File: src/rtl/key_pkg.sv
// Shared key-conditioning definitions: FSM encoding and the key codes
// that the downstream threshold adjuster also decodes.
package key_pkg;

   localparam int KEY_N = 2;

   localparam logic [KEY_N-1:0] KEY_DEC = 2'b01;
   localparam logic [KEY_N-1:0] KEY_INC = 2'b10;

   typedef enum logic [2:0] {
      IDLE     = 3'd0,
      DB_PRESS = 3'd1,
      HOLD     = 3'd2,
      REPEAT   = 3'd3,
      DB_REL   = 3'd4
   } key_state_t;

   function automatic int unsigned max3(input int unsigned a, input int unsigned b,
                                        input int unsigned c);
      int unsigned m;
      m = (a > b) ? a : b;
      return (m > c) ? m : c;
   endfunction

endpackage

File: src/rtl/key_sync2.sv
// Two-flop synchroniser for raw active-low buttons; resets to all-ones so a
// reset leaves every key reading as released.
module key_sync2 #(
   parameter int W = 2
) (
   input  logic         clk,
   input  logic         rst_n,
   input  logic [W-1:0] d,
   output logic [W-1:0] q
);

   logic [W-1:0] stage1;

   always_ff @(posedge clk or negedge rst_n) begin
      if (!rst_n) begin
         stage1 <= '1;
         q      <= '1;
      end else begin
         stage1 <= d;
         q      <= stage1;
      end
   end

endmodule

File: src/rtl/key_debounce_repeat.sv
// Front-panel key conditioning: synchronise, debounce press/release and
// emit single-cycle key events with optional auto-repeat while held.
//
//   state    | meaning
//   ---------+-------------------------------------------------------
//   IDLE     | no key active, waiting for a press
//   DB_PRESS | key pattern seen, counting stable cycles before accept
//   HOLD     | press accepted, counting towards the first repeat
//   REPEAT   | auto-repeating at the repeat rate
//   DB_REL   | key pattern changed, waiting for a stable release
module key_debounce_repeat
   import key_pkg::*;
#(
   parameter int unsigned DEBOUNCE_CYCLES     = 2000000,
   parameter int unsigned REPEAT_DELAY_CYCLES = 50000000,
   parameter int unsigned REPEAT_RATE_CYCLES  = 10000000,
   parameter bit          REPEAT_EN           = 1'b1
) (
   input  logic             clk,
   input  logic             rst_n,
   input  logic [KEY_N-1:0] key_in,
   output logic             key_flag,
   output logic [KEY_N-1:0] key_value
);

   localparam int unsigned CNT_MAX = max3(DEBOUNCE_CYCLES, REPEAT_DELAY_CYCLES,
                                          REPEAT_RATE_CYCLES);
   localparam int CNT_W = (CNT_MAX > 1) ? $clog2(CNT_MAX) : 1;

   localparam logic [CNT_W-1:0] DB_LAST    = CNT_W'(DEBOUNCE_CYCLES - 1);
   localparam logic [CNT_W-1:0] DELAY_LAST = CNT_W'(REPEAT_DELAY_CYCLES - 1);
   localparam logic [CNT_W-1:0] RATE_LAST  = CNT_W'(REPEAT_RATE_CYCLES - 1);

   logic [KEY_N-1:0] key_sync;
   logic [KEY_N-1:0] key_act;

   key_state_t       state, state_next;
   logic [CNT_W-1:0] cnt, cnt_next;
   logic [KEY_N-1:0] snap, snap_next;
   logic             flag_next;
   logic [KEY_N-1:0] value_next;

   logic act_zero, act_diff, db_done, delay_done, rate_done, cnt_sat;

   key_sync2 #(.W(KEY_N)) u_sync (
      .clk   (clk),
      .rst_n (rst_n),
      .d     (key_in),
      .q     (key_sync)
   );

   assign key_act    = ~key_sync;
   assign act_zero   = (key_act == '0);
   assign act_diff   = (key_act != snap);
   assign db_done    = (cnt == DB_LAST);
   assign delay_done = REPEAT_EN && (cnt == DELAY_LAST);
   assign rate_done  = REPEAT_EN && (cnt == RATE_LAST);
   assign cnt_sat    = (cnt == '1);

   always_ff @(posedge clk or negedge rst_n) begin
      if (!rst_n) begin
         state     <= IDLE;
         cnt       <= '0;
         snap      <= '0;
         key_flag  <= 1'b0;
         key_value <= '0;
      end else begin
         state     <= state_next;
         cnt       <= cnt_next;
         snap      <= snap_next;
         key_flag  <= flag_next;
         key_value <= value_next;
      end
   end

   always_comb begin
      state_next = state;
      case (state)
         IDLE:     if (!act_zero) state_next = DB_PRESS;
         DB_PRESS: begin
            if (act_zero)                  state_next = IDLE;
            else if (!act_diff && db_done) state_next = HOLD;
         end
         HOLD: begin
            if (act_diff)        state_next = DB_REL;
            else if (delay_done) state_next = REPEAT;
         end
         REPEAT:   if (act_diff) state_next = DB_REL;
         DB_REL:   if (act_zero && db_done) state_next = IDLE;
         default:  state_next = IDLE;
      endcase
   end

   // Counter saturates in HOLD/REPEAT so a long hold with repeat disabled never wraps.
   always_comb begin
      cnt_next   = cnt;
      snap_next  = snap;
      flag_next  = 1'b0;
      value_next = key_value;
      case (state)
         IDLE: begin
            if (!act_zero) begin
               snap_next = key_act;
               cnt_next  = '0;
            end
         end
         DB_PRESS: begin
            if (act_zero) begin
               cnt_next = cnt;
            end else if (act_diff) begin
               snap_next = key_act;
               cnt_next  = '0;
            end else if (db_done) begin
               flag_next  = 1'b1;
               value_next = snap;
               cnt_next   = '0;
            end else begin
               cnt_next = cnt + CNT_W'(1);
            end
         end
         HOLD: begin
            if (act_diff) begin
               cnt_next = '0;
            end else if (delay_done) begin
               flag_next = 1'b1;
               cnt_next  = '0;
            end else if (!cnt_sat) begin
               cnt_next = cnt + CNT_W'(1);
            end
         end
         REPEAT: begin
            if (act_diff) begin
               cnt_next = '0;
            end else if (rate_done) begin
               flag_next = 1'b1;
               cnt_next  = '0;
            end else if (!cnt_sat) begin
               cnt_next = cnt + CNT_W'(1);
            end
         end
         DB_REL: begin
            if (!act_zero) begin
               cnt_next = '0;
            end else if (!db_done) begin
               cnt_next = cnt + CNT_W'(1);
            end
         end
         default: begin
            cnt_next  = '0;
            snap_next = '0;
         end
      endcase
   end

endmodule
File: config.mk
export PLATFORM = ihp-sg13g2
export DESIGN_NAME = key_debounce_repeat
export DESIGN_NICKNAME = d
export VERILOG_FILES = /design/src/rtl/key_pkg.sv /design/src/rtl/key_sync2.sv /design/src/rtl/key_debounce_repeat.sv
export SDC_FILE = /design/constraint.sdc
export NUM_CORES = 1
export LEC_CHECK = 0
export BUFFER_PORTS_ARGS = -buffer_cell sg13g2_buf_2
export CAP_MARGIN = 20
export CORE_UTILIZATION = 56
export DETAILED_ROUTE_END_ITERATION = 12
export PLACE_DENSITY = 0.78
export REMOVE_ABC_BUFFERS = 1
export SLEW_MARGIN = 10
export SYNTH_ARGS = -nofsm -noshare
export SYNTH_HDL_FRONTEND = slang
export SYNTH_SLANG_ARGS = --single-unit
File: constraint.sdc
create_clock -name clk -period 1.5 [get_ports clk]
set_input_delay 0.075 -clock clk [delete_from_list [all_inputs] [get_ports clk]]
set_output_delay 0.075 -clock clk [all_outputs]
set_load 0.02 [all_outputs]
==> results of run 1 <==
==> state kept, by name, summed over array words and instances, names as in the netlist <==
| name | cells |
|---|---|
| u_sync.stage1 | 2 |
| cnt | 26 |
| state | 3 |
| key_flag | 1 |
| key_value | 2 |
| u_sync.q | 2 |
| snap | 2 |
==> cell families (layout without fill, tap and decap cells) <==
logic type | count (synthesis) | count (layout) | synth area share, %
flops | 38 | 38 | 42.44
compound gates | 78 | 78 | 16.91
buf+inv | 38 | 121 | 6.659
xor+xnor | 2 | 2 | 0.6618
mux | 4 | 4 | 1.654
simple gates | 149 | 149 | 31.68
==> cells in the mapped netlist <==
| master | count |
|---|---|
| a21oi_1 | 22 |
| a21oi_2 | 1 |
| a221oi_1 | 1 |
| a22oi_1 | 13 |
| and2_1 | 3 |
| and3_1 | 3 |
| and4_1 | 6 |
| buf_1 | 5 |
| buf_16 | 1 |
| buf_2 | 5 |
| buf_8 | 1 |
| dfrbpq_1 | 38 |
| inv_1 | 26 |
| mux2_1 | 4 |
| nand2_1 | 44 |
| nand2_2 | 1 |
| nand2b_1 | 7 |
| nand3_1 | 11 |
| nand3b_1 | 3 |
| nand4_1 | 12 |
| nor2_1 | 14 |
| nor2_2 | 1 |
| nor2b_1 | 5 |
| nor3_1 | 19 |
| nor3_2 | 3 |
| nor4_1 | 6 |
| nor4_2 | 1 |
| o21ai_1 | 41 |
| or2_1 | 6 |
| or3_1 | 2 |
| or3_2 | 1 |
| or4_1 | 1 |
| xor2_1 | 2 |
==> power by group through the flow <==
stage / combinational [uW] / clock, uW / sequential (uW)
after floorplan: 453 / 0 / 1550
after global placement: 723 / 0 / 1550
after detailed placement: 741 / 0 / 1550
after CTS: 751 / 465 / 1540
after global routing: 902 / 501 / 1550
final: 823 / 452 / 1540
==> path summary, 6_finish.rpt <==
| check | depth (start not counted) | slack (ps) | startpoint | end |
|---|---|---|---|---|
| max | 11 | 80 | cnt[2] | cnt[14] |
| min | 1 | 80 | rst_n | cnt[21] |
| max reg2reg | 11 | 80 | cnt[2] | cnt[14] |
| min reg2reg | 0 | 200 | u_sync.stage1[0] | u_sync.q[0] |
| max in group asynchronous | 3 | 1000 | rst_n | key_value[0] |
| min in group clk | 0 | 200 | u_sync.stage1[0] | u_sync.q[0] |
==> worst register-to-register path, delay by kind of cell (launching register included) <==
kind	cells	stage delay, ps
buf+inv	4	450
simple gates	5	510
flops	1	200
compound gates	2	160
==> routing by layer <==
layer	global-route usage [%]	routed length [um]	part of all wire [%]
Metal2	21.94	4355	49
Metal4	0.3983	852	9.5
Metal3	11.80	3718	41
Metal5	0	38	0.42
==> final cells by class <==
cell class | count | area share, %
multi-input cells | 233 | 44.52
repair buffers | 84 | 14.30
clock inverters | 2 | 0.2082
clock buffers | 9 | 2.498
flip-flops and latches | 38 | 35.77
inverters | 26 | 2.706
==> through the flow <==
stage | utilization, % | TNS (ps)
2_1_floorplan | - | -3910
3_3_place_gp | 62.49 | 0
3_5_place_dp | 62.49 | 0
4_1_cts | 64.88 | 0
5_1_grt | 68.47 | -32.97
6_report | 68.47 | 0
==> repair_timing <==
action                                  CTS  global route
resized for setup                         1            33
hold buffers                              2             0
pin swaps                                 1            13
endpoints found under the setup margin    4            28
endpoints found under the hold margin     2             0
setup buffers                             1            16
==> out/metrics.yaml, run 1 <==
setup_path:
  cp-end-kind: "flop"
  crit_path_frequent_cell: "buf_1"
  critPathLaunchType: "flop"
  crit_fanout: 6
  path_class: "reg -> reg"
  crit_buf_inv: 4
  crit_path_cell_trace: "nand4_1 -> buf_1 -> nor2_2 -> buf_2 -> and4_1 -> a22oi_1 -> buf_1 -> buf_1 -> o21ai_1 -> nand2_1 -> nand2_1"
  crit_path_max_incr_delay_ps: 200
  path_delay_family: "simple AND/OR/NAND/NOR gates"
  cpMaxStageDelayCell: "dfrbpq_1"
  cp.required_ps: 1610
  crit_arrival_ps: 1530
finish:
  layout_common_cells: "55 x buf_1, 41 x o21ai_1, 38 x nand2_1, 33 x dfrbpq_1, 28 x inv_1"
  drive_above_1_share_pct: 16.84
  layout_commonest_cell: "buf_1"
  fill_cells: 373
  finalNonFillerCells: 392
  final_nets: 396
  multi_input_area_um2: 2328
  fin_area_um2: 5229
  antenna_cells: 0
  regArea_um2: 1871
  areaGrowthSynthToFinish_pct: 19.19
synthesis:
  seq_area_frac_synth_pct: 42.44
  synth.area.top_cells: "dfrbpq_1 42%, o21ai_1 8.5%, nand2_1 7.3%"
  synth_area_um2: 4387
  syn_inst: 309
  synth_cell_types: 33
  yosysTopAreaCell: "dfrbpq_1"
  synth.avg_cell_area_um2: 14.20
  yosysTopAreaCellShare_pct: 42.44
  ys_ff_latch: 38
  yosys_warnings: 1
die:
  start_util_pct: 57.45
  num_rows: 23
  die_y_um: 123.5
  die_w_um: 123.5
  core_um2: 7637
  die-area_um2: 15250
  taps: 0
  io_pins: 7
global_routing:
  grt_max_degree: 9
  grt_pass1_wl_mm: 14.28
  grt_usage_pct: 8.190
  gr-total-overflow: 0
  grt_antenna_before_repair: 0
  grt_pass1_vias: 2388
place:
  place_congestion: 0.5319
  hpwl_mm: 6.748
  dp.cells: 362
  pre_cts_slack_ps: 15.89
  port_buffers: 6
  place_area_um2: 4772
timing:
  max_freq_ghz: 0.7018
  hold_viol: 0
  rsz0062_at_grt: "yes"
  fanout_violations: 0
  min_period_ps: 1425
  timing.hold.ws_ps: 75.92
  worst_pin_slew_ps: 367.7
  setup_violations: 0
  final_max_slew_viol_count: 0
  min_period_over_period_pct: 94.99
  maxSlewHeadroom_pct: 85.33
  fin_skew_ps: 7.115
  setup_ws_ps: 75.14
pwr:
  swShare_pct: 27.70
  power_frac_seq_pct: 54.7
  p_sw_uw: 779.8
  p_per_area_nw_per_um2: 538.4
  irDropWorstVdd_v: 0.002974
  intPower_uw: 2035
  p_clk_share_pct: 16.1
  power.total_uw: 2815
  comb_power_share_pct: 29.2
  p_leak_uw: 0.1802
min_path:
  hp-class: "in -> async"
cts:
  cts_buffer_depth: 2
  clock_sinks: 38
  htree_levels: 3
  cts_tree: "built"
  cts_root_buf: "buf_4"
  clock_latency_ps: 230
  clk_pin_slew_worst_paths_ps: 40
  numCtsBuffers: 9
detailed_routing:
  drt-initial-drc-count: 182
  num_vias: 2607
  drt_first_pass_iters: 4
  vias_per_cell: 6.651
  drtAntennaViolNets: 0
  finalWirelength_mm: 8.964
  drc: 0
  wl_per_cell_um: 22.87
outcome:
  status: "completed"
flow_run:
  drv_cap: 0
No activity file was read; power rests on OpenSTA's default activity.
==> inputs of run 2 (changes only) <==
--- a/config.mk
+++ b/config.mk
@@ -11,7 +11,8 @@
 export DETAILED_ROUTE_END_ITERATION = 12
 export PLACE_DENSITY = 0.78
 export REMOVE_ABC_BUFFERS = 1
-export SLEW_MARGIN = 10
+export SETUP_SLACK_MARGIN = 0.4
+export SLEW_MARGIN = 30
 export SYNTH_ARGS = -nofsm -noshare
 export SYNTH_HDL_FRONTEND = slang
 export SYNTH_SLANG_ARGS = --single-unit
==> out/metrics.yaml, run 2 (synthesis gave the netlist of run 1 again) <==
detailed_routing:
  wl_metal2_mm: 5.396  # was 4.355 mm
  metal3_length_mm: 4.329  # was 3.718 mm
  drtAntennaViolNets: 0  # unchanged
  wl_per_cell_um: 26.85  # was 22.87 um
  drt-initial-drc-count: 407  # was 182
  num_vias: 3010  # was 2,607
  finalWirelength_mm: 11.73  # was 8.964 mm
  drc: 0  # unchanged
  wl_metal4_mm: 1.953  # was 852 um
  drt_first_pass_iters: 5  # was 4
  vias_per_cell: 6.888  # was 6.651
pwr:
  irDropWorstVdd_v: 0.004111  # was 0.002974 V
  p_leak_uw: 0.1550  # was 0.1802 uW
  p_per_area_nw_per_um2: 523.3  # was 538.4 nW/um^2
timing:
  final_max_slew_viol_count: 0  # unchanged
  fin_skew_ps: 8.136  # was 7.115 ps
  max_freq_ghz: 0.6388  # was 0.7018 GHz
  rsz0062_at_grt: "yes"  # unchanged
  min_period_ps: 1566  # was 1425 ps
  hold_viol: 0  # unchanged
  fanout_violations: 0  # unchanged
  setup_violations: 8  # was 0
  setup_ws_ps: -65.55  # was 75.14 ps
  min_period_over_period_pct: 104.4  # was 94.99%
  worst_pin_slew_ps: 234.4  # was 367.7 ps
  maxSlewHeadroom_pct: 90.65  # was 85.33%
finish:
  regMostFlops: "cnt"  # unchanged
  fin_area_um2: 6007  # was 5229 um^2
  layout_commonest_cell: "buf_1"  # unchanged
  largest_reg_flops: 26  # unchanged
  areaGrowthSynthToFinish_pct: 36.93  # was 19.19%
  layout_common_cells: "79 x buf_1, 41 x o21ai_1, 31 x nand2_1, 28 x inv_1, 28 x buf_2"  # was 55 x buf_1, 41 x o21ai_1, 38 x nand2_1, 33 x dfrbpq_1, 28 x inv_1
  antenna_cells: 0  # unchanged
  finalNonFillerCells: 437  # was 392
  drive_above_1_share_pct: 27.92  # was 16.84%
  fill_cells: 275  # was 373
  reg_top3: "cnt: 26 flops, state: 3 flops"  # unchanged
  final_nets: 441  # was 396
cts:
  numCtsBuffers: 9  # unchanged
  cts_buffer_depth: 2  # unchanged
  clock_sinks: 38  # unchanged
  clk_pin_slew_worst_paths_ps: 50  # was 40 ps
  cts_root_buf: "buf_4"  # unchanged
  cts_tree: "built"  # unchanged
  htree_levels: 3  # unchanged
  clock_latency_ps: 230  # about the same
global_routing:
  grt_antenna_before_repair: 0  # unchanged
  grt.metal2_usage_pct: 24.94  # was 21.94%
  gr-total-overflow: 0  # unchanged
  grt_max_degree: 9  # unchanged
  grt_pass1_wl_mm: 15.84  # was 14.28 mm
  use_metal4_pct: 0.9804  # was 0.3983%
  grt_pass1_vias: 2608  # was 2,388
  gr-max-usage-layer: "Metal2"  # unchanged
  grt_use_metal3_pct: 12.44  # was 11.80%
  grt_usage_pct: 9.145  # was 8.190%
place:
  dp.cells: 362  # unchanged
  hpwl_mm: 6.748  # unchanged
  port_buffers: 6  # unchanged
  place_congestion: 0.5319  # unchanged
  pre_cts_slack_ps: 15.89  # unchanged
  place_area_um2: 4772  # unchanged
die:
  taps: 0  # unchanged
  io_pins: 7  # unchanged
  core_um2: 7637  # unchanged
  die-area_um2: 15250  # unchanged
  die_y_um: 123.5  # unchanged
  start_util_pct: 57.45  # unchanged
  num_rows: 23  # unchanged
  die_w_um: 123.5  # unchanged
flow_run:
  drv_cap: 0  # unchanged
setup_path:
  cp.required_ps: 1590  # was 1610 ps
  crit_fanout: 7  # was 6
  crit_arrival_ps: 1660  # was 1530 ps
  cpMaxStageDelayCell: "dfrbpq_2"  # was dfrbpq_1
  crit_path_cell_trace: "nand4_1 -> buf_2 -> nor2_2 -> buf_2 -> buf_8 -> and4_1 -> a22oi_1 -> buf_8 -> and4_1 -> o21ai_1 -> nand3_1"  # was nand4_1 -> buf_1 -> nor2_2 -> buf_2 -> and4_1 -> a22oi_1 -> buf_1 -> buf_1 -> o21ai_1 -> nand2_1 -> nand2_1
  path_class: "reg -> reg"  # unchanged
  cp-end-kind: "flop"  # unchanged
  critPathLaunchType: "flop"  # unchanged
  crit_path_max_incr_delay_ps: 220  # was 200 ps
min_path:
  hp-class: "in -> async"  # unchanged
outcome:
  violations: "setup timing"
  status: "complete, but fails checks"  # was completed
run 2: cell type report:
cell class / instances / area, um^2 / area share, %
repair buffers: 129 / 1383 / 23.01
flip-flops and latches: 38 / 1885 / 31.38
multi-input cells: 233 / 2457 / 40.89
clock buffers: 9 / 130.6 / 2.175
inverters: 26 / 141.5 / 2.356
clock inverters: 2 / 10.89 / 0.1812
run 2: per-stage QoR:
stage / total power, uW / setup TNS [ps] / hold WS [ps] / utilization, %
after global routing: 3282 / -1584 / 66.13 / 78.66
after detailed placement: 2292 / 0 / 186.4 / 62.49
after global placement: 2274 / 0 / 183.4 / 62.49
final: 3144 / -213.6 / 78.84 / 78.66
after floorplan: 2007 / -3910 / 125.8 / -
after CTS: 2898 / 0 / 69.05 / 72.51
run 2: final timing paths:
path	slack, ps	startpoint	to	cells past startpoint
max reg2reg	-70	cnt[5]	cnt[7]	11
max	-70	cnt[5]	cnt[7]	11
max in group asynchronous	980	rst_n	key_value[0]	3
min	80	rst_n	cnt[23]	1
min in group clk	200	u_sync.stage1[0]	u_sync.q[0]	0
min reg2reg	200	u_sync.stage1[0]	u_sync.q[0]	0
run 2: per-layer routing:
| metal | part of all wire (%) | vias up |
|---|---|---|
| Metal3 | 37 | 275 |
| Metal5 | 0.45 | - |
| Metal4 | 17 | 10 |
| Metal1 | - | 1382 |
| Metal2 | 46 | 1343 |
run 2: power breakdown:
part | switching [uW] | total, uW | internal (uW)
Sequential | 61.8 | 1550 | 1490
Clock | 232 | 455 | 224
Combinational | 602 | 1140 | 535
run 2: critical path, delay by kind of cell, from the launching register on:
kind	cells	cell delay, ps
AOI/OAI and AO/OA	2	180
buffers and inverters	4	430
DFF	1	220
and+or+nand+nor	5	590
run 2: what timing repair did:
| action | 4_1_cts | 5_1_grt |
|---|---|---|
| setup buffers | 41 | 21 |
| gates resized for setup | 53 | 51 |
| endpoints found under the hold margin | 2 | 0 |
| hold buffers | 2 | 0 |
| endpoints found under the setup margin | 32 | 34 |
| pin swaps | 49 | 39 |
==> inputs of run 3 (changes only) <==
--- a/config.mk
+++ b/config.mk
@@ -10,6 +10,7 @@
 export CORE_UTILIZATION = 56
 export DETAILED_ROUTE_END_ITERATION = 12
 export PLACE_DENSITY = 0.78
+export RECOVER_POWER = 100
 export REMOVE_ABC_BUFFERS = 1
 export SETUP_SLACK_MARGIN = 0.4
 export SLEW_MARGIN = 30
==> out/metrics.yaml, run 3 (synthesis gave the netlist of run 1 again) <==
timing:
  rsz0062_at_grt: "yes"  # unchanged
  fanout_violations: 0  # unchanged
  max_freq_ghz: 0.6391  # was 0.6388 GHz
  hold_viol: 0  # unchanged
  maxSlewHeadroom_pct: 90.44  # was 90.65%
  min_period_over_period_pct: 104.3  # was 104.4%
  min_period_ps: 1565  # was 1566 ps
  timing.hold.ws_ps: 147.8  # was 78.84 ps
  final_max_slew_viol_count: 0  # unchanged
  fin_skew_ps: 8.163  # was 8.136 ps
  tns_ps: -203.3  # was -213.6 ps
  setup_violations: 10  # was 8
  setup_ws_ps: -64.64  # was -65.55 ps
  worst_pin_slew_ps: 239.7  # was 234.4 ps
finish:
  antenna_cells: 0  # unchanged
  final_nets: 441  # unchanged
  drive_above_1_share_pct: 26.09  # was 27.92%
  areaGrowthSynthToFinish_pct: 36.44  # was 36.93%
  regMostFlops: "cnt"  # unchanged
  finalNonFillerCells: 437  # unchanged
  layout_commonest_cell: "buf_1"  # unchanged
  reg_top3: "cnt: 26 flops, state: 3 flops"  # unchanged
  largest_reg_flops: 26  # unchanged
  layout_common_cells: "86 x buf_1, 41 x o21ai_1, 31 x nand2_1, 28 x inv_1, 25 x dfrbpq_1"  # was 79 x buf_1, 41 x o21ai_1, 31 x nand2_1, 28 x inv_1, 28 x buf_2
cts:
  cts_buffer_depth: 2  # unchanged
  clock_latency_ps: 230  # about the same
  clock_sinks: 38  # unchanged
  numCtsBuffers: 9  # unchanged
  clk_pin_slew_worst_paths_ps: 50  # about the same
  htree_levels: 3  # unchanged
  cts_tree: "built"  # unchanged
  cts_root_buf: "buf_4"  # unchanged
die:
  io_pins: 7  # unchanged
  die_y_um: 123.5  # unchanged
  core_um2: 7637  # unchanged
  taps: 0  # unchanged
  die-area_um2: 15250  # unchanged
  die_w_um: 123.5  # unchanged
  start_util_pct: 57.45  # unchanged
  num_rows: 23  # unchanged
setup_path:
  critPathLaunchType: "flop"  # unchanged
  path_class: "reg -> reg"  # unchanged
  crit_path_cell_trace: "nand4_1 -> buf_2 -> nor2_2 -> buf_2 -> buf_8 -> and4_1 -> a22oi_1 -> buf_8 -> and4_1 -> o21ai_1 -> nand3_1"  # unchanged
  cpMaxStageDelayCell: "dfrbpq_2"  # unchanged
  cp-end-kind: "flop"  # unchanged
  cp.required_ps: 1590  # about the same
  crit_arrival_ps: 1660  # about the same
  crit_fanout: 7  # unchanged
  crit_path_max_incr_delay_ps: 220  # about the same
global_routing:
  grt_max_degree: 9  # unchanged
  grt_pass1_vias: 2608  # unchanged
  grt_usage_pct: 9.145  # unchanged
  gr-total-overflow: 0  # unchanged
  grt_pass1_wl_mm: 15.84  # unchanged
  grt_antenna_before_repair: 0  # unchanged
detailed_routing:
  drtAntennaViolNets: 0  # unchanged
  drt_first_pass_iters: 4  # was 5
  wl_per_cell_um: 26.89  # was 26.85 um
  wl_metal2_mm: 5.452  # was 5.396 mm
  wl_metal4_mm: 1.904  # was 1.953 mm
  drc: 0  # unchanged
  drt-initial-drc-count: 340  # was 407
  metal3_length_mm: 4.367  # was 4.329 mm
  finalWirelength_mm: 11.75  # was 11.73 mm
  num_vias: 3012  # was 3,010
  vias_per_cell: 6.892  # was 6.888
flow_run:
  drv_cap: 0  # unchanged
place:
  dp.cells: 362  # unchanged
  place_congestion: 0.5319  # unchanged
  port_buffers: 6  # unchanged
  hpwl_mm: 6.748  # unchanged
pwr:
  irDropWorstVdd_v: 0.004111  # about the same
  power.total_uw: 3140  # was 3144 uW
  p_leak_uw: 0.1554  # was 0.1550 uW
  p_per_area_nw_per_um2: 524.6  # was 523.3 nW/um^2
min_path:
  hp-class: "in -> async"  # unchanged
outcome:
  status: "complete, but fails checks"  # unchanged
  violations: "setup timing"  # unchanged
## run 3: changes by cell type in the layout (fill, tap and decap cells not counted)
cell,delta
buf_2,-6
buf_1,+7
nor2_1,+1
buf_4,-1
nor2_2,-1
## run 3: path summary, 6_finish.rpt
kind                       depth (start not counted)            to             start  slack (ps)
setup / recovery                                  11        cnt[7]            cnt[5]         -60
hold / removal                                     1       cnt[23]             rst_n         150
setup reg to reg                                  11        cnt[7]            cnt[5]         -60
hold reg to reg                                    0   u_sync.q[0]  u_sync.stage1[0]         200
max in group asynchronous                          3  key_value[0]             rst_n         790
min in group clk                                   0   u_sync.q[0]  u_sync.stage1[0]         200
## run 3: worst max-delay path, delay by kind of cell (launching register included)
family	cells	cell delay, ps
AND/OR/NAND/NOR	5	600
flip-flops	1	220
buffers and inverters	4	430
AO/OA/AOI/OAI	2	180
## run 3: cell type report
type / count / area [um^2]
flip-flops and latches: 38 / 1885
fillers: 278 / 1651
clock inverters: 2 / 10.89
inverters: 26 / 141.5
clock buffers: 9 / 130.6
multi-input cells: 233 / 2453
repair buffers: 129 / 1364
## run 3: through the flow
stage	setup WS, ps	instance area (um^2)	utilization, %
floorplan	-367.4	4237	-
global placement	17.42	4772	62.49
detailed placement	15.89	4772	62.49
CTS	110.1	5538	72.51
global route	-132.0	5986	78.38
finish	-64.64	5986	78.38
## run 3: per-layer routing
metal   vias up  GRT usage (%)  part of all wire (%)
Metal5        -              0                  0.22
Metal4        6         0.9804                    16
Metal2     1348          24.94                    46
Metal3      274          12.44                    37
Metal1     1384              -                     -
## run 3: repair_timing
item,CTS,global route
hold buffers,2,0
pin swaps,49,39
gates resized for setup,53,51
cloned,0,0
setup buffers,41,21
setup endpoints to repair,32,34
endpoints found under the hold margin,2,0
## run 3: report_power, final
group          switching, uW  total (uW)  internal, uW
sequential              61.0        1550          1490
combinational            604        1130           529
clock                    233         456           224
total                    898        3140          2240
